This run uses the ASAP7 PDK with modified .lib files. The gates' delay, capacitance and power values were changed, so the results differ from those of the original ASAP7. The other PDK files (.lef, .gds, wire RC) are unchanged.

===== config.mk =====
export PLATFORM = asap7
export DESIGN_NAME = spi_reg_bridge
export DESIGN_NICKNAME = d
export VERILOG_FILES = /design/src/rtl/spi_reg_pkg.sv /design/src/rtl/spi_reg_bridge.sv
export SDC_FILE = /design/constraint.sdc
export NUM_CORES = 1
export LEC_CHECK = 0
export BUFFER_PORTS_ARGS = -buffer_cell BUFx2_ASAP7_75t_R
export CORE_MARGIN = 1
export CORE_UTILIZATION = 45
export CORNER = TC
export DETAILED_ROUTE_END_ITERATION = 6
export GPL_TIMING_DRIVEN = 0
export HOLD_SLACK_MARGIN = 10.0
export PLACE_DENSITY = 0.82
export SLEW_MARGIN = 15
export SYNTH_ARGS = -nofsm -noshare
export SYNTH_HDL_FRONTEND = slang
export SYNTH_SLANG_ARGS = --single-unit
export TC_NLDM_LIB_FILES = /design/modified/asap7sc7p5t_AO_RVT_TT_nldm_211120.lib /design/modified/asap7sc7p5t_INVBUF_RVT_TT_nldm_220122.lib /design/modified/asap7sc7p5t_OA_RVT_TT_nldm_211120.lib /design/modified/asap7sc7p5t_SIMPLE_RVT_TT_nldm_211120.lib /design/modified/asap7sc7p5t_SEQ_RVT_TT_nldm_220123.lib

===== constraint.sdc =====
# times in ps, capacitances in fF
create_clock -name clk -period 156 [get_ports clk]
set_input_delay 23.4 -clock clk [delete_from_list [all_inputs] [get_ports clk]]
set_output_delay 23.4 -clock clk [all_outputs]
set_load 5 [all_outputs]

===== src/rtl/spi_reg_pkg.sv =====
// Shared types and constants for the SPI command/register bridge.
package spi_reg_pkg;

  localparam int unsigned BYTE_W     = 8;
  localparam int unsigned CMD_RW_BIT = 7;
  localparam logic        CMD_READ   = 1'b1;

  localparam logic [BYTE_W-1:0] STATUS_BYTE_DEFAULT = 8'hA5;

  typedef enum logic [2:0] {
    S_IDLE     = 3'd0,
    S_CMD      = 3'd1,
    S_WR       = 3'd2,
    S_RD_ISSUE = 3'd3,
    S_RD_CAPT  = 3'd4,
    S_RD       = 3'd5
  } state_e;

endpackage


===== src/rtl/spi_reg_bridge.sv =====
// Turns SPI slave bytes into register-bus accesses with address auto-increment
// and supplies the next transmit byte back to the SPI slave.
module spi_reg_bridge
  import spi_reg_pkg::*;
#(
  parameter int unsigned       ADDR_W      = 7,
  parameter logic [BYTE_W-1:0] STATUS_BYTE = STATUS_BYTE_DEFAULT
) (
  input  logic              clk,
  input  logic              rst,
  input  logic              spi_tsx_start,
  input  logic [BYTE_W-1:0] spi_data_out,
  input  logic              spi_data_stb,
  output logic [BYTE_W-1:0] spi_data_in,
  output logic [ADDR_W-1:0] reg_addr,
  output logic [BYTE_W-1:0] reg_wdata,
  output logic              reg_we,
  output logic              reg_re,
  input  logic [BYTE_W-1:0] reg_rdata,
  output logic              busy
);

  state_e              state_q, state_d;
  logic [ADDR_W-1:0]   ptr_q, ptr_d;
  logic [BYTE_W-1:0]   tx_q, tx_d;
  logic [ADDR_W-1:0]   addr_q, addr_d;
  logic [BYTE_W-1:0]   wdata_q, wdata_d;
  logic                we_q, we_d;
  logic                re_q, re_d;
  logic                busy_q, busy_d;

  // State, address counter and registered outputs.
  always_ff @(posedge clk) begin
    if (rst) begin
      state_q <= S_IDLE;
      ptr_q   <= '0;
      tx_q    <= '0;
      addr_q  <= '0;
      wdata_q <= '0;
      we_q    <= 1'b0;
      re_q    <= 1'b0;
      busy_q  <= 1'b0;
    end else begin
      state_q <= state_d;
      ptr_q   <= ptr_d;
      tx_q    <= tx_d;
      addr_q  <= addr_d;
      wdata_q <= wdata_d;
      we_q    <= we_d;
      re_q    <= re_d;
      busy_q  <= busy_d;
    end
  end

  // Next-state logic; reg_re is raised on entry to RD_ISSUE so it is high
  // for exactly the RD_ISSUE cycle and read data lands during RD_CAPT.
  always_comb begin
    state_d = state_q;
    ptr_d   = ptr_q;
    tx_d    = tx_q;
    addr_d  = addr_q;
    wdata_d = wdata_q;
    we_d    = 1'b0;
    re_d    = 1'b0;
    busy_d  = busy_q;

    if (spi_tsx_start) begin
      // New frame from any state; a coincident byte strobe is dropped.
      state_d = S_CMD;
      tx_d    = STATUS_BYTE;
      busy_d  = 1'b1;
    end else begin
      case (state_q)
        S_IDLE: begin
        end
        S_CMD: begin
          if (spi_data_stb) begin
            ptr_d = spi_data_out[ADDR_W-1:0];
            if (spi_data_out[CMD_RW_BIT] == CMD_READ) begin
              re_d    = 1'b1;
              addr_d  = spi_data_out[ADDR_W-1:0];
              state_d = S_RD_ISSUE;
            end else begin
              state_d = S_WR;
            end
          end
        end
        S_WR: begin
          if (spi_data_stb) begin
            we_d    = 1'b1;
            addr_d  = ptr_q;
            wdata_d = spi_data_out;
            ptr_d   = ptr_q + ADDR_W'(1);
          end
        end
        S_RD_ISSUE: begin
          state_d = S_RD_CAPT;
        end
        S_RD_CAPT: begin
          tx_d    = reg_rdata;
          ptr_d   = ptr_q + ADDR_W'(1);
          state_d = S_RD;
        end
        S_RD: begin
          if (spi_data_stb) begin
            re_d    = 1'b1;
            addr_d  = ptr_q;
            state_d = S_RD_ISSUE;
          end
        end
        default: begin
          state_d = S_IDLE;
        end
      endcase
    end
  end

  assign spi_data_in = tx_q;
  assign reg_addr    = addr_q;
  assign reg_wdata   = wdata_q;
  assign reg_we      = we_q;
  assign reg_re      = re_q;
  assign busy        = busy_q;

endmodule


===== asap7_excerpts/config.mk =====
# Excerpt of asap7/config.mk
# The design's config.mk overrides what is set with ?=.
export DONT_USE_CELLS          = *x1p*_ASAP7* *xp*_ASAP7*
export DONT_USE_CELLS          += SDF* ICG*
export IO_PLACER_H             ?= M4
export IO_PLACER_V             ?= M5
export PLACE_DENSITY ?= 0.60
export MIN_ROUTING_LAYER       ?= M2
export MIN_CLK_ROUTING_LAYER   ?= M4
export MAX_ROUTING_LAYER       ?= M7

===== asap7_excerpts/tech.lef =====
# Excerpt of asap7/lef/asap7_tech_1x_201209.lef
LAYER M1
  TYPE ROUTING ;
  DIRECTION VERTICAL ;
  PITCH 0.036 ;
  WIDTH 0.018 ;
END M1
LAYER M2
  TYPE ROUTING ;
  DIRECTION HORIZONTAL ;
  WIDTH 0.018 ;
  PITCH 0.045 0.036 ;
END M2
LAYER M3
  TYPE ROUTING ;
  DIRECTION VERTICAL ;
  PITCH 0.036 ;
  WIDTH 0.018 ;
END M3
LAYER M4
  TYPE ROUTING ;
  DIRECTION HORIZONTAL ;
  PITCH 0.048 ;
  WIDTH 0.024 ;
END M4
LAYER M5
  TYPE ROUTING ;
  DIRECTION VERTICAL ;
  PITCH 0.048 ;
  WIDTH 0.024 ;
END M5
LAYER M6
  TYPE ROUTING ;
  DIRECTION HORIZONTAL ;
  PITCH 0.064 ;
  WIDTH 0.032 ;
END M6
LAYER M7
  TYPE ROUTING ;
  DIRECTION VERTICAL ;
  PITCH 0.064 ;
  WIDTH 0.032 ;
  TYPE ROUTING ;
  DIRECTION VERTICAL ;
END M7
# Excerpt of asap7/lef/asap7sc7p5t_28_R_1x_220121a.lef
SITE asap7sc7p5t
  CLASS CORE ;
  SIZE 0.054 BY 0.270 ;
END asap7sc7p5t

===== asap7_excerpts/setRC.tcl =====
# Excerpt of asap7/setRC.tcl
# kohm/um and fF/um, for estimates until the routed wires are extracted.
set_layer_rc -layer M2 -resistance 4.62311E-02 -capacitance 1.84542E-01
set_layer_rc -layer M3 -resistance 3.63251E-02 -capacitance 1.53955E-01
set_layer_rc -layer M4 -resistance 2.03083E-02 -capacitance 1.89434E-01
set_layer_rc -layer M5 -resistance 1.93005E-02 -capacitance 1.71593E-01
set_layer_rc -layer M6 -resistance 1.18619E-02 -capacitance 1.76146E-01
set_layer_rc -layer M7 -resistance 1.25311E-02 -capacitance 1.47030E-01
set_wire_rc -signal -resistance 3.23151E-02 -capacitance 1.73323E-01
set_wire_rc -clock -resistance 5.13971E-02 -capacitance 1.44549E-01

===== asap7_excerpts/modified/cells.lib =====
/* Modified .lib (not the original ASAP7 values) */
/* Excerpt of the modified library that the flow read. It holds, for a selection of cell families,
   the type with the most total area after synthesis (run 1). It also covers part of the worst setup
   path after synthesis (run 1). Some of that path's arcs have their delay table, with only the
   index points near the path's slews and loads. Of an arc's conditions, only those that set its
   delay on the path are kept. Further tables are examples, with their first few index points only.
   All files have the units and conditions of the first. Everything else is left out. */
/* /design/modified/asap7sc7p5t_AO_RVT_TT_nldm_211120.lib (modified) */
library (asap7sc7p5t_AO_RVT_TT_nldm_211120) {
  delay_model : table_lookup;
  capacitive_load_unit (1,ff);
  leakage_power_unit : "1pW";
  time_unit : "1ps";
  voltage_unit : "1V";
  input_threshold_pct_fall : 50;
  input_threshold_pct_rise : 50;
  nom_voltage : 0.7;
  output_threshold_pct_fall : 50;
  output_threshold_pct_rise : 50;
  slew_lower_threshold_pct_fall : 10;
  slew_lower_threshold_pct_rise : 10;
  slew_upper_threshold_pct_fall : 90;
  slew_upper_threshold_pct_rise : 90;
  lu_table_template (delay_template_7x7_x1) {
    variable_1 : input_net_transition;
    variable_2 : total_output_net_capacitance;
  }
  cell (AO21x1_ASAP7_75t_R) {
    area : 0.08748;
    pin (Y) {
      direction : output;
      function : "(A1 * A2) + (B)";
      timing () {
        related_pin : "A1";
        timing_sense : positive_unate;
        timing_type : combinational;
        cell_fall (delay_template_7x7_x1) {
          index_1 ("5, 10, 20");
          index_2 ("0.72, 1.44, 2.88");
          values ( \
            "12.61, 14.5542, 17.9199", \
            "13.5478, 15.4945, 18.8666", \
            "15.6335, 17.5726, 20.9466" \
          );
        }
      }
    }
    pin (A1) {
      direction : input;
      capacitance : 0.572706;
      rise_capacitance : 0.572706;
      fall_capacitance : 0.563903;
    }
    pin (A2) {
      direction : input;
      capacitance : 0.587121;
      rise_capacitance : 0.587121;
      fall_capacitance : 0.586698;
    }
    pin (B) {
      direction : input;
      capacitance : 0.587859;
      rise_capacitance : 0.581445;
      fall_capacitance : 0.587859;
    }
  }
  cell (AOI211x1_ASAP7_75t_R) {
    area : 0.17496;
    leakage_power () {
      value : 168.954;
    }
    pin (Y) {
      direction : output;
      function : "(!A1 * !B * !C) + (!A2 * !B * !C)";
    }
    pin (A1) {
      direction : input;
      capacitance : 0.845993;
      rise_capacitance : 0.837762;
      fall_capacitance : 0.845993;
    }
    pin (A2) {
      direction : input;
      capacitance : 0.93221;
      rise_capacitance : 0.915952;
      fall_capacitance : 0.93221;
    }
    pin (B) {
      direction : input;
      capacitance : 0.907092;
      rise_capacitance : 0.892972;
      fall_capacitance : 0.907092;
    }
    pin (C) {
      direction : input;
      capacitance : 0.993116;
      rise_capacitance : 0.993116;
      fall_capacitance : 0.992415;
    }
  }
  cell (AOI21x1_ASAP7_75t_R) {
    area : 0.11664;
    pin (Y) {
      direction : output;
      function : "(!A1 * !B) + (!A2 * !B)";
      timing () {
        related_pin : "A1";
        timing_sense : negative_unate;
        timing_type : combinational;
        cell_rise (delay_template_7x7_x1) {
          index_1 ("5, 10, 20");
          index_2 ("0.36, 0.72");
          values ( \
            "5.26335, 6.24767", \
            "6.06675, 7.04173", \
            "7.26547, 8.43917" \
          );
        }
      }
    }
    pin (A1) {
      direction : input;
      capacitance : 1.1459;
      rise_capacitance : 1.13179;
      fall_capacitance : 1.1459;
    }
    pin (A2) {
      direction : input;
      capacitance : 0.992188;
      rise_capacitance : 0.992188;
      fall_capacitance : 0.991339;
    }
    pin (B) {
      direction : input;
      capacitance : 1.1684;
      rise_capacitance : 1.1684;
      fall_capacitance : 1.16637;
    }
  }
}
/* /design/modified/asap7sc7p5t_INVBUF_RVT_TT_nldm_220122.lib (modified) */
library (asap7sc7p5t_INVBUF_RVT_TT_nldm_211120) {
  lu_table_template (delay_template_7x7_x1) {
    variable_1 : input_net_transition;
    variable_2 : total_output_net_capacitance;
  }
  power_lut_template (power_template_7x7_x1) {
    variable_1 : input_transition_time;
    variable_2 : total_output_net_capacitance;
  }
  cell (BUFx2_ASAP7_75t_R) {
    area : 0.0729;
    leakage_power () {
      value : 133.697;
    }
    pin (Y) {
      direction : output;
      function : "A";
      timing () {
        related_pin : "A";
        timing_sense : positive_unate;
        timing_type : combinational;
        cell_rise (delay_template_7x7_x1) {
          index_1 ("5, 10, 20");
          index_2 ("1.44, 2.88");
          values ( \
            "11.4832, 13.7314", \
            "12.6886, 14.8896", \
            "14.8792, 17.0951" \
          );
        }
      }
    }
    pin (A) {
      direction : input;
      capacitance : 0.721277;
      rise_capacitance : 0.721277;
      fall_capacitance : 0.72121;
    }
  }
  cell (INVx1_ASAP7_75t_R) {
    area : 0.04374;
    leakage_power () {
      value : 62.9253;
    }
    pin (Y) {
      direction : output;
      function : "!A";
      timing () {
        related_pin : "A";
        timing_sense : negative_unate;
        timing_type : combinational;
        cell_rise (delay_template_7x7_x1) {
          index_1 ("5, 10, 20");
          index_2 ("0.72, 1.44");
          values ( \
            "4.28243, 6.10158", \
            "5.3936, 7.20186", \
            "7.18778, 9.46653" \
          );
        }
      }
      internal_power () {
        related_pin : "A";
        rise_power (power_template_7x7_x1) {
          index_1 ("5, 10, 20");
          index_2 ("0.72, 1.44, 2.88");
          values ( \
            "0.196953, 0.202106, 0.205588", \
            "0.188304, 0.193166, 0.194654", \
            "0.185271, 0.188344, 0.194453" \
          );
        }
      }
    }
    pin (A) {
      direction : input;
      capacitance : 0.557935;
      rise_capacitance : 0.557935;
      fall_capacitance : 0.557682;
    }
  }
}
/* /design/modified/asap7sc7p5t_OA_RVT_TT_nldm_211120.lib (modified) */
library (asap7sc7p5t_OA_RVT_TT_nldm_211120) {
  lu_table_template (delay_template_7x7_x1) {
    variable_1 : input_net_transition;
    variable_2 : total_output_net_capacitance;
  }
  power_lut_template (power_template_7x7_x1) {
    variable_1 : input_transition_time;
    variable_2 : total_output_net_capacitance;
  }
  cell (OA211x2_ASAP7_75t_R) {
    area : 0.11664;
    leakage_power () {
      value : 237.669;
    }
    pin (Y) {
      direction : output;
      function : "(A1 * B * C) + (A2 * B * C)";
      timing () {
        related_pin : "A1";
        timing_sense : positive_unate;
        timing_type : combinational;
        cell_rise (delay_template_7x7_x1) {
          index_1 ("5, 10");
          index_2 ("1.44, 2.88");
          values ( \
            "14.0666, 16.3052", \
            "14.82, 17.0614" \
          );
        }
      }
      internal_power () {
        related_pin : "C";
        when : "(!A1 * A2 * B)";
        rise_power (power_template_7x7_x1) {
          index_1 ("5, 10, 20");
          index_2 ("1.44, 2.88, 5.76");
          values ( \
            "0.213468, 0.220479, 0.229438", \
            "0.211232, 0.218402, 0.227976", \
            "0.209639, 0.216259, 0.225258" \
          );
        }
      }
    }
    pin (A1) {
      direction : input;
      capacitance : 0.507616;
      rise_capacitance : 0.502448;
      fall_capacitance : 0.507616;
    }
    pin (A2) {
      direction : input;
      capacitance : 0.537584;
      rise_capacitance : 0.537317;
      fall_capacitance : 0.537584;
    }
    pin (B) {
      direction : input;
      capacitance : 0.409564;
      rise_capacitance : 0.409564;
      fall_capacitance : 0.403051;
    }
    pin (C) {
      direction : input;
      capacitance : 0.420632;
      rise_capacitance : 0.420632;
      fall_capacitance : 0.41169;
    }
  }
}
/* /design/modified/asap7sc7p5t_SIMPLE_RVT_TT_nldm_211120.lib (modified) */
library (asap7sc7p5t_SIMPLE_RVT_TT_nldm_211120) {
  lu_table_template (delay_template_7x7_x1) {
    variable_1 : input_net_transition;
    variable_2 : total_output_net_capacitance;
  }
  cell (AND3x1_ASAP7_75t_R) {
    area : 0.08748;
    leakage_power () {
      value : 196.482;
    }
    pin (Y) {
      direction : output;
      function : "(A * B * C)";
      timing () {
        related_pin : "A";
        timing_sense : positive_unate;
        timing_type : combinational;
        cell_rise (delay_template_7x7_x1) {
          index_1 ("5, 10");
          index_2 ("0.72, 1.44, 2.88");
          values ( \
            "11.8277, 13.8702, 17.3633", \
            "12.5275, 14.5955, 18.0484" \
          );
        }
      }
    }
    pin (A) {
      direction : input;
      capacitance : 0.55437;
      rise_capacitance : 0.553756;
      fall_capacitance : 0.55437;
    }
    pin (B) {
      direction : input;
      capacitance : 0.519834;
      rise_capacitance : 0.519834;
      fall_capacitance : 0.508635;
    }
    pin (C) {
      direction : input;
      capacitance : 0.519153;
      rise_capacitance : 0.519153;
      fall_capacitance : 0.50692;
    }
  }
  cell (NAND2x1_ASAP7_75t_R) {
    area : 0.08748;
    leakage_power () {
      value : 156.925;
    }
    pin (Y) {
      direction : output;
      function : "(!A) + (!B)";
    }
    pin (A) {
      direction : input;
      capacitance : 1.04959;
      rise_capacitance : 1.04959;
      fall_capacitance : 1.01121;
    }
    pin (B) {
      direction : input;
      capacitance : 1.04975;
      rise_capacitance : 1.04817;
      fall_capacitance : 1.04975;
    }
  }
  cell (NAND2x2_ASAP7_75t_R) {
    area : 0.1458;
    pin (Y) {
      direction : output;
      function : "(!A) + (!B)";
      timing () {
        related_pin : "B";
        timing_sense : negative_unate;
        timing_type : combinational;
        cell_fall (delay_template_7x7_x1) {
          index_1 ("20, 40");
          index_2 ("5.76, 11.52, 23.04");
          values ( \
            "13.9473, 20.3429, 33.3114", \
            "18.2036, 25.6836, 38.5795" \
          );
        }
      }
    }
    pin (A) {
      direction : input;
      capacitance : 2.03737;
      rise_capacitance : 2.03737;
      fall_capacitance : 1.95839;
    }
    pin (B) {
      direction : input;
      capacitance : 2.16189;
      rise_capacitance : 2.16043;
      fall_capacitance : 2.16189;
    }
  }
  cell (NOR2x1_ASAP7_75t_R) {
    area : 0.08748;
    leakage_power () {
      value : 124.735;
    }
    pin (Y) {
      direction : output;
      function : "(!A * !B)";
      timing () {
        related_pin : "A";
        timing_sense : negative_unate;
        timing_type : combinational;
        cell_rise (delay_template_7x7_x1) {
          index_1 ("5, 10, 20");
          index_2 ("0.72, 1.44");
          values ( \
            "7.97669, 10.388", \
            "9.26898, 11.6994", \
            "11.3208, 14.0251" \
          );
        }
      }
    }
    pin (A) {
      direction : input;
      capacitance : 1.01137;
      rise_capacitance : 0.97338;
      fall_capacitance : 1.01137;
    }
    pin (B) {
      direction : input;
      capacitance : 1.02735;
      rise_capacitance : 1.02735;
      fall_capacitance : 1.02486;
    }
  }
  cell (OR2x2_ASAP7_75t_R) {
    area : 0.08748;
    leakage_power () {
      value : 261.324;
    }
    pin (Y) {
      direction : output;
      function : "(A) + (B)";
    }
    pin (A) {
      direction : input;
      capacitance : 0.57259;
      rise_capacitance : 0.559868;
      fall_capacitance : 0.57259;
    }
    pin (B) {
      direction : input;
      capacitance : 0.588463;
      rise_capacitance : 0.588463;
      fall_capacitance : 0.587102;
    }
  }
  cell (OR4x1_ASAP7_75t_R) {
    area : 0.10206;
    pin (Y) {
      direction : output;
      function : "(A) + (B) + (C) + (D)";
      timing () {
        related_pin : "D";
        timing_sense : positive_unate;
        timing_type : combinational;
        cell_fall (delay_template_7x7_x1) {
          index_1 ("20, 40, 80");
          index_2 ("0.72, 1.44, 2.88");
          values ( \
            "27.2888, 30.1034, 34.6555", \
            "29.6432, 32.4496, 36.9786", \
            "33.0222, 35.9162, 40.6249" \
          );
        }
      }
    }
    pin (A) {
      direction : input;
      capacitance : 0.673678;
      rise_capacitance : 0.673678;
      fall_capacitance : 0.669523;
    }
    pin (B) {
      direction : input;
      capacitance : 0.623596;
      rise_capacitance : 0.611414;
      fall_capacitance : 0.623596;
    }
    pin (C) {
      direction : input;
      capacitance : 0.618988;
      rise_capacitance : 0.606843;
      fall_capacitance : 0.618988;
    }
    pin (D) {
      direction : input;
      capacitance : 0.640972;
      rise_capacitance : 0.626915;
      fall_capacitance : 0.640972;
    }
  }
  cell (XOR2x1_ASAP7_75t_R) {
    area : 0.17496;
    leakage_power () {
      value : 392.2;
    }
    pin (Y) {
      direction : output;
      function : "(A * !B) + (!A * B)";
      timing () {
        related_pin : "B";
        timing_sense : positive_unate;
        timing_type : combinational;
        when : "!A";
        cell_rise (delay_template_7x7_x1) {
          index_1 ("20, 40");
          index_2 ("2.88, 5.76");
          values ( \
            "29.6794, 40.3302", \
            "33.6834, 44.4731" \
          );
        }
      }
    }
    pin (A) {
      direction : input;
      capacitance : 1.95951;
      rise_capacitance : 1.95951;
      fall_capacitance : 1.93859;
    }
    pin (B) {
      direction : input;
      capacitance : 1.96413;
      rise_capacitance : 1.96413;
      fall_capacitance : 1.91023;
    }
  }
}
/* /design/modified/asap7sc7p5t_SEQ_RVT_TT_nldm_220123.lib (modified) */
library (asap7sc7p5t_SEQ_RVT_TT_nldm_220123) {
  lu_table_template (delay_template_7x7) {
    variable_1 : input_net_transition;
    variable_2 : total_output_net_capacitance;
  }
  power_lut_template (passive_power_template_7x1) {
    variable_1 : input_transition_time;
  }
  cell (DFFHQNx1_ASAP7_75t_R) {
    area : 0.2916;
    leakage_power () {
      value : 257.305;
    }
    pin (QN) {
      direction : output;
      function : "IQN";
      timing () {
        related_pin : "CLK";
        timing_sense : non_unate;
        timing_type : rising_edge;
        cell_rise (delay_template_7x7) {
          index_1 ("5, 10");
          index_2 ("5.76, 11.52");
          values ( \
            "42.3414, 56.0496", \
            "43.3455, 57.0537" \
          );
        }
      }
    }
    pin (CLK) {
      direction : input;
      capacitance : 0.52221;
      rise_capacitance : 0.521914;
      fall_capacitance : 0.52221;
      internal_power () {
        when : "(!D * !QN)";
        fall_power (passive_power_template_7x1) {
          index_1 ("5, 10, 20");
          values ( \
            "0.734511, 0.730118, 0.722568" \
          );
        }
      }
    }
    pin (D) {
      direction : input;
      capacitance : 0.614704;
      rise_capacitance : 0.614704;
      fall_capacitance : 0.611277;
    }
    ff (IQN,IQNN) {
      clocked_on : "CLK";
      next_state : "!D";
    }
  }
}

# results with the modified .lib
== After elaboration in Yosys (flattened, before gate mapping) ==
Index checks and enable logic that the tools add are counted.
Cells by class
  add/subtract/negate cells: 1
  eq/ne operators: 13
  multiplexer cells: 18
  bitwise operators: 3
  reductions and logical operators: 13
Operators with widths (count)
  7-bit two-way mux: 5
  7-bit case mux with 3 select lines: 1
  8-bit two-way mux: 2
  3-bit case mux with 5 select lines: 1
  7-bit case mux with 2 select lines: 1
  3-bit AND reduction: 3
  2-bit != test (second input constant): 4
  7-bit by 1-bit adder with 7-bit output (second input constant): 1
  3-bit by 2-bit == test with 1-bit output (second input constant): 2
  3-bit == test (second input constant): 2
  3-bit two-way mux: 2
  3-bit != test (second input constant): 2
  2-bit OR reduction: 3
  1-bit two-way mux: 5
  5-bit AND reduction: 1
  2-bit by 1-bit != test with 1-bit output (second input constant): 2
  4-bit AND reduction: 1
  2-bit nonzero test: 2
  3-bit by 1-bit == test with 1-bit output (second input constant): 1
  3-bit zero test: 1
  1-bit NOT: 3
  3-bit nonzero test: 1
  3-bit OR reduction: 1
  1-bit case mux with 2 select lines: 1
Word-level totals
  flip-flop bits (word level): 36
  bits of input ports: 20

== Longest topological paths before layout ==
Gate-level depths: netlist (run 1).
  word-level depth: 4
  mapped depth: 7
  depth with buffers taken out: 5

== Least setup slack after synthesis (run 1) ==
Ideal clock, no wire load.
  path type: flip-flop to flip-flop
  start: reg state_q[2]
  end: reg ptr_q[6]
  arrival: 144.9 ps
  setup slack: -0.6 ps
  stages on the path, launching flop included: 6
  clock period less this slack: 156.6 ps
  cell sequence: DFFHQNx1 > XOR2x1 > NAND2x2 > OR4x1 > AO21x1 > AOI21x1
Between the ends
  word-level cells in the longest chain between the ends: 3
RTL lines
  from (decl): line spi_reg_bridge.sv:23  | state_e state_q, state_d;
  from (signal assigned): line spi_reg_bridge.sv:44  | state_q <= state_d;
  3-bit by 2-bit == test with 1-bit output, or another cell as far along: line spi_reg_bridge.sv:73  | case (state_q)
  2-bit != test (no source line) or 3-bit nonzero test (tied branches)
  4-bit AND reduction (no source line)
  to (signal assigned): line spi_reg_bridge.sv:45  | ptr_q <= ptr_d;
  to (decl): line spi_reg_bridge.sv:24  | logic [ADDR_W-1:0] ptr_q, ptr_d;
Parallel ways exist; a longest one is shown, timed or not.
A chain may end at the register's enable or synchronous reset.

== Final worst setup path (run 1) ==
  start: reg state_q[2]
  end: reg ptr_q[0]
Same word-level chain as after synthesis.

== Cells and area after synthesis (run 1), for the excerpt's cell types ==
Instances and area
  DFFHQNx1: count 36, area 10.498 µm²
  OA211x2: count 23, area 2.683 µm²
  INVx1: count 41, area 1.793 µm²
  AOI211x1: count 8, area 1.400 µm²
  AO21x1: count 14, area 1.225 µm²
  OR2x2: count 14, area 1.225 µm²
  AND3x1: count 9, area 0.787 µm²
  NAND2x1: count 9, area 0.787 µm²
  BUFx2: count 6, area 0.437 µm²
  NOR2x1: count 5, area 0.437 µm²
  OR4x1: count 4, area 0.408 µm²
  AOI21x1: count 3, area 0.350 µm²
  XOR2x1: count 1, area 0.175 µm²
  NAND2x2: count 1, area 0.146 µm²
  types not in the excerpt (13): count 32, area 3.645 µm²
  all cells: count 206, area 25.996 µm²

== Worst setup path after synthesis (run 1), arc by arc ==
Ideal clock, no wire load.
Launch
  path type: flip-flop to flip-flop
  clock arrival at the launching flip-flop: 0.0 ps
Arcs
  DFFHQNx1: pins CLK->QN, edge in and out rise->rise, input transition 0.0 ps, fanout 9, load 6.16 fF, cell delay 42.3 ps, arrival at the output 42.3 ps
  XOR2x1: pins B->Y, edge in and out rise->rise, input transition 37.2 ps, fanout 4, load 3.76 fF, cell delay 36.4 ps, arrival at the output 78.7 ps
  NAND2x2: pins B->Y, edge in and out rise->fall, input transition 39.0 ps, fanout 8, load 6.02 fF, cell delay 18.3 ps, arrival at the output 97.0 ps
  OR4x1: pins D->Y, edge in and out fall->fall, input transition 22.3 ps, fanout 1, load 0.56 fF, cell delay 26.9 ps, arrival at the output 124.0 ps
  AO21x1: pins A1->Y, edge in and out fall->fall, input transition 8.9 ps, fanout 1, load 1.15 fF, cell delay 14.5 ps, arrival at the output 138.5 ps
  AOI21x1: pins A1->Y, edge in and out fall->rise, input transition 8.1 ps, fanout 1, load 0.61 fF, cell delay 6.5 ps, arrival at the output 144.9 ps
End of the path
  arrival: 144.9 ps
  required time: 144.3 ps
  setup slack: -0.6 ps

# results with the modified .lib
==> results of run 1 <==
[sequential cells by signal (all words and copies together), names as in the netlist]
signal	count
reg_wdata	8
busy	1
reg_re	1
reg_addr	7
state_q	3
ptr_q	7
reg_we	1
spi_data_in	8
[timing repair]
item                       4_1_cts  5_1_grt
pin swaps                        1        3
hold endpoints to repair        17        2
hold buffers                    14        1
gates resized for setup          1        1
setup endpoints to repair        2       12
setup buffers                    1        3
[layout by cell type, fill, tap and decap left out]
cell / instances
AO32x1: 3
AND4x1: 3
BUFx6f: 1
OR3x2: 1
INVx2: 1
AND2x2: 6
INVx6: 1
XOR2x1: 1
OA21x2: 6
OAI21x1: 2
OR2x2: 14
NOR2x1: 5
AO21x1: 14
AOI21x1: 3
BUFx3: 5
DFFHQNx2: 1
INVx3: 2
AOI221x1: 1
NAND2x1: 9
BUFx2: 69
INVx1: 41
OR4x1: 4
AO221x1: 3
AO31x2: 1
OA31x2: 1
AND5x1: 1
AOI211x1: 8
DFFHQNx1: 35
AND3x1: 9
NAND2x2: 1
OA211x2: 23
OR3x1: 1
[critical path, stage by stage, from the launching register on]
cell	delay (ps)
DFFHQNx2	42
BUFx6f	15
INVx1	15
AND3x1	24
OA31x2	24
AO21x1	12
OA211x2	14
[stage by stage]
step / instance area, um^2 / utilization [%]
6_report: 32.86 / 59.63
3_5_place_dp: 30.79 / 55.87
5_1_grt: 32.86 / 59.63
4_1_cts: 32.60 / 59.15
2_1_floorplan: 26.01 / -
3_3_place_gp: 30.79 / 55.87
[power by group through the flow]
stage	clock [W]	sequential (W)	combinational [W]
after floorplan	0	0.000380	0.0000591
after global placement	0	0.000380	0.0000828
after detailed placement	0	0.000380	0.0000833
after CTS	0.000164	0.000365	0.0000911
after global routing	0.000173	0.000366	0.0000952
final	0.000164	0.000365	0.0000911
[synth_stat cells]
master / instances
AND2x2: 6
INVx1: 41
AND5x1: 1
AND3x1: 9
AOI221x1: 1
OAI21x1: 2
XOR2x1: 1
AOI21x1: 3
AOI211x1: 8
OR4x1: 4
AO31x2: 1
NAND2x2: 1
AO21x1: 14
INVx2: 1
NAND2x1: 9
BUFx2: 6
OR3x1: 2
OA211x2: 23
AND4x1: 3
BUFx3: 2
DFFHQNx1: 36
NOR2x1: 5
AO221x1: 3
OA21x2: 6
AO32x1: 3
OA31x2: 1
OR2x2: 14
[logic make-up (layout without fill, tap and decap cells)]
logic type             Yosys count  after routing  share of synthesized area [%]
flip-flops                      36             36                          40.38
buffers and inverters           50            120                          9.478
XOR/XNOR                         1              1                         0.6730
AND/OR/NAND/NOR                 54             54                          18.90
AO/OA/AOI/OAI                   65             65                          30.57
[final cells by class]
class                      instances  share of cell area, %
buffer                             7                  1.642
inverter                          42                  5.634
clock buffer                       5                  1.109
multi-input combinational        120                  39.71
timing repair buffer              63                  14.33
clock inverter                     3                 0.7986
sequential                        36                  31.99
tap                               54                  4.791
[final timing paths]
check                       to             from  slack, ps
setup / recovery      ptr_q[0]       state_q[2]          5
hold / removal    reg_wdata[5]  spi_data_out[5]         15
setup reg to reg      ptr_q[0]       state_q[2]          5
hold reg to reg    reg_addr[3]      reg_addr[3]         32
[metal layers]
| layer | up-vias | routed length (um) |
|---|---|---|
| M2 | 1066 | 192 |
| M5 | 0 | 20 |
| M4 | 29 | 52 |
| M7 | - | 0 |
| M6 | 0 | 0 |
| M1 | 843 | - |
| M3 | 111 | 232 |
==> qor.csv, run 1 <==
metric;value;unit
status;completed;
pwr dens;18870;nW/um^2
PnR worst setup slack;4.558;ps
CP Data Arrival Time;183;ps
Pint;0.0004584;W
CTS H-Tree Depth;2;
Max Root-Sink Buffers;2;
library cells used by synthesis;27;
Rel. slew slack;84.85;%
RSZ-0062 raised after global routing;false;
Iteration-0 DRC Markers;35;
overall power;0.0006200;W
GPL Wtd Cong;0.4933;
area leader, netlist;DFFHQNx1;
Worst Path Required;188;ps
Synth top area share;40.38;%
largest net degree at the start of global routing;13;
Post-Syn Area;26.00;um^2
max-cap viol count;0;
Combinational Power Share;14.7;%
Post-Route Setup TNS;0;ps
synthesis-to-layout area growth;26.42;%
I/O Pins;46;
DP HPWL;362.9;um
Via Count;2049;
sw frac;26.06;%
ANT nets after route;0;
Std-Cell Core Area;55.11;um^2
vias per cell;6.209;
die footprint;92.16;um^2
syn avg cell area;0.1262;um^2
Final Max Tran Viols;0;
worst-margin pin slew;48.47;ps
Worst R2R Path Depth;6;
vias in the first global route;1987;
final hold vios;0;
#FFs+latches synth;36;
CTS Sinks;36;
Layout Nets;295;
Seq. cell area;10.51;um^2
fillers;314;
first-pass GRT wire length;840;um
Root Buffer;BUFx2;
CTS tree;built;
top cells by area, synth;DFFHQNx1 40%, OA211x2 10%, INVx1 6.9%, AOI211x1 5.4%, AO21x1 4.7%;
Synth Instances;206;
Clock power frac;26.4;%
die height;9.600;um
register area share after synthesis;40.38;%
Non-Filler Instances;330;
CP max FO;8;
warnings from Yosys;1;
ANT cells;0;
Clock transition at path regs;28;ps
setup violation total in the final timing report;0;
GR Overflow Total;0;
Final Skew;3.316;ps
fin crit period;151.4;ps
Port Buffers;44;
Hold Crit Class;primary input to register;
dpl ws;-3.279;ps
Setup crit start kind;register;
crit path kind;register to register;
fraction of layout cells with a size suffix above 1;48.19;%
period utilization;97.08;%
GRT busiest layer;M2;
Leak;41.50;nW
f_max;6603;MHz
hold depth;3;
Clk Latency, worst-skew pair;38;ps
multi-input logic area;13.05;um^2
Max VDD drop;0.003557;V
Syn Nets;226;
M2 Use GR;14.62;%
Die W;9.600;um
Global Route M3 Usage;14.36;%
M4 Use GR;3.330;%
# DRC;0;
Setup crit end kind;register;
Initial DRT Pass Iterations;3;
Seq pwr share;58.9;%
Row Count;27;
post-DR wirelength/cell;1.509;um
All-Layer GR Usage;7.199;%
Initial Util;47.17;%
total wire length;498;um
final hold slack;14.80;ps
Num CTS Buffers;5;
dpl cells;304;
Net Sw Power;0.0001616;W
Power figures use the tool's default switching activity.
==> inputs of run 2 (changes only) <==
Settings changed: PLACE_DENSITY 0.82 to 0.79.
Clock period 156 ps to 145 ps, I/O delays scaled along.
# results with the modified .lib
==> qor.csv, run 2 (synthesized netlist as in run 1, its figures left out) <==
metric;value;unit
CTS tree;built;
total wire length;505;um
GPL Wtd Cong;0.4879;
max-cap viol count;0;
PnR worst setup slack;-1.827;ps
Initial DRT Pass Iterations;4;
most frequent cells in the layout;65 x BUFx2, 41 x INVx1, 35 x DFFHQNx1;
DP HPWL;366.4;um
vias per cell;6.177;
Clock transition at path regs;23;ps
Layout Nets;300;
CTS H-Tree Depth;2;
Root Buffer;BUFx2;
largest net degree at the start of global routing;11;
worst-margin pin slew;48.26;ps
post-DR wirelength/cell;1.512;um
CP max FO;8;
fin crit period;146.8;ps
ANT cells;0;
synthesis-to-layout area growth;27.99;%
RSZ-0062 raised after global routing;true;
Final Skew;3.414;ps
die height;9.600;um
final hold slack;11.40;ps
Row Count;27;
vias in the first global route;2020;
Hold Crit Class;primary input to register;
I/O Pins;46;
Max VDD drop;0.004630;V
GR Overflow Total;0;
Die W;9.600;um
Std-Cell Core Area;55.11;um^2
setup violation total in the final timing report;5;
final hold vios;0;
Iteration-0 DRC Markers;54;
first-pass GRT wire length;858;um
Port Buffers;44;
All-Layer GR Usage;7.317;%
Max Root-Sink Buffers;2;
f_max;6811;MHz
Final Max Tran Viols;0;
Clk Latency, worst-skew pair;36;ps
CTS Sinks;36;
failing checks;negative setup slack;
ANT nets after route;0;
status;finished with violations;
period utilization;101.3;%
die footprint;92.16;um^2
Worst Path Required;173;ps
Initial Util;47.17;%
Via Count;2063;
crit path kind;register to register;
Rel. slew slack;84.92;%
Setup crit end kind;register;
Num CTS Buffers;5;
fillers;296;
Setup crit start kind;register;
CP Data Arrival Time;175;ps
pwr dens;19380;nW/um^2
commonest non-fill, non-tap cell in the layout;BUFx2;
fraction of layout cells with a size suffix above 1;48.93;%
Leak;42.68;nW
# DRC;0;
Post-Route Setup TNS;-6.526;ps
[run 2: cell types whose count changed in the layout (fill, tap and decap cells not counted)]
cell / previous run / this run
BUFx4f: 0 / 1
BUFx3: 5 / 13
INVx6: 1 / 0
BUFx2: 69 / 65
[run 2: report_power, final]
| part | internal (W) | total (W) | switching, W |
|---|---|---|---|
| registers | 0.000388 | 0.000393 | 0.00000549 |
| clock network | 0.0000487 | 0.000150 | 0.000102 |
| logic | 0.0000493 | 0.000101 | 0.0000518 |
| total | 0.000486 | 0.000645 | 0.000159 |
[run 2: final timing paths]
check	startpoint	to	slack, ps	cells past startpoint
max	state_q[2]	ptr_q[0]	-2	5
min	rst	spi_data_in[5]	11	3
max reg2reg	state_q[2]	ptr_q[0]	-2	5
min reg2reg	reg_addr[6]	reg_addr[6]	33	1
[run 2: per-stage QoR]
stage / area [um^2] / power, W / utilization [%] / worst slack (ps) / std cells
2_1_floorplan: 26.04 / 0.0004725 / - / -2.425 / 206
3_3_place_gp: 30.82 / 0.0004986 / 55.93 / -8.163 / 304
3_5_place_dp: 30.82 / 0.0004990 / 55.93 / -8.703 / 304
4_1_cts: 33.17 / 0.0006467 / 60.19 / -0.7050 / 333
5_1_grt: 33.27 / 0.0006605 / 60.37 / -5.173 / 334
6_report: 33.27 / 0.0006447 / 60.37 / -1.827 / 334
[run 2: worst max-delay path, stage by stage (launching register included)]
cell      delay, ps
DFFHQNx2         46
INVx1            18
AND3x1           24
OA31x2           23
AO21x1           12
OA211x2          14
[run 2: what timing repair did]
item / in CTS / in global routing
setup buffers: 10 / 1
gates resized for setup: 4 / 1
pin swaps: 4 / 7
hold buffers: 13 / 0
endpoints found under the hold margin: 16 / 0
endpoints found under the setup margin: 22 / 16
[run 2: layout make-up]
cell class	count	area, um^2	area share [%]
sequential	36	10.51	31.60
clock buffer	5	0.3645	1.096
timing repair buffer	68	5.176	15.56
clock inverter	2	0.1166	0.3506
buffer	7	0.5978	1.797
inverter	42	1.881	5.653
multi-input combinational	120	13.05	39.22
tap	54	1.575	4.733
[run 2: per-layer routing]
metal,vias to the layer above,wire (um),part of all wire (%),GRT usage (%)
M1,853,-,-,-
M2,1072,183,36,14.35
M3,109,247,49,15.37
M4,29,55,11,3.467
M5,0,19,3.8,2.382
M6,0,0,0,0
M7,-,0,0,0
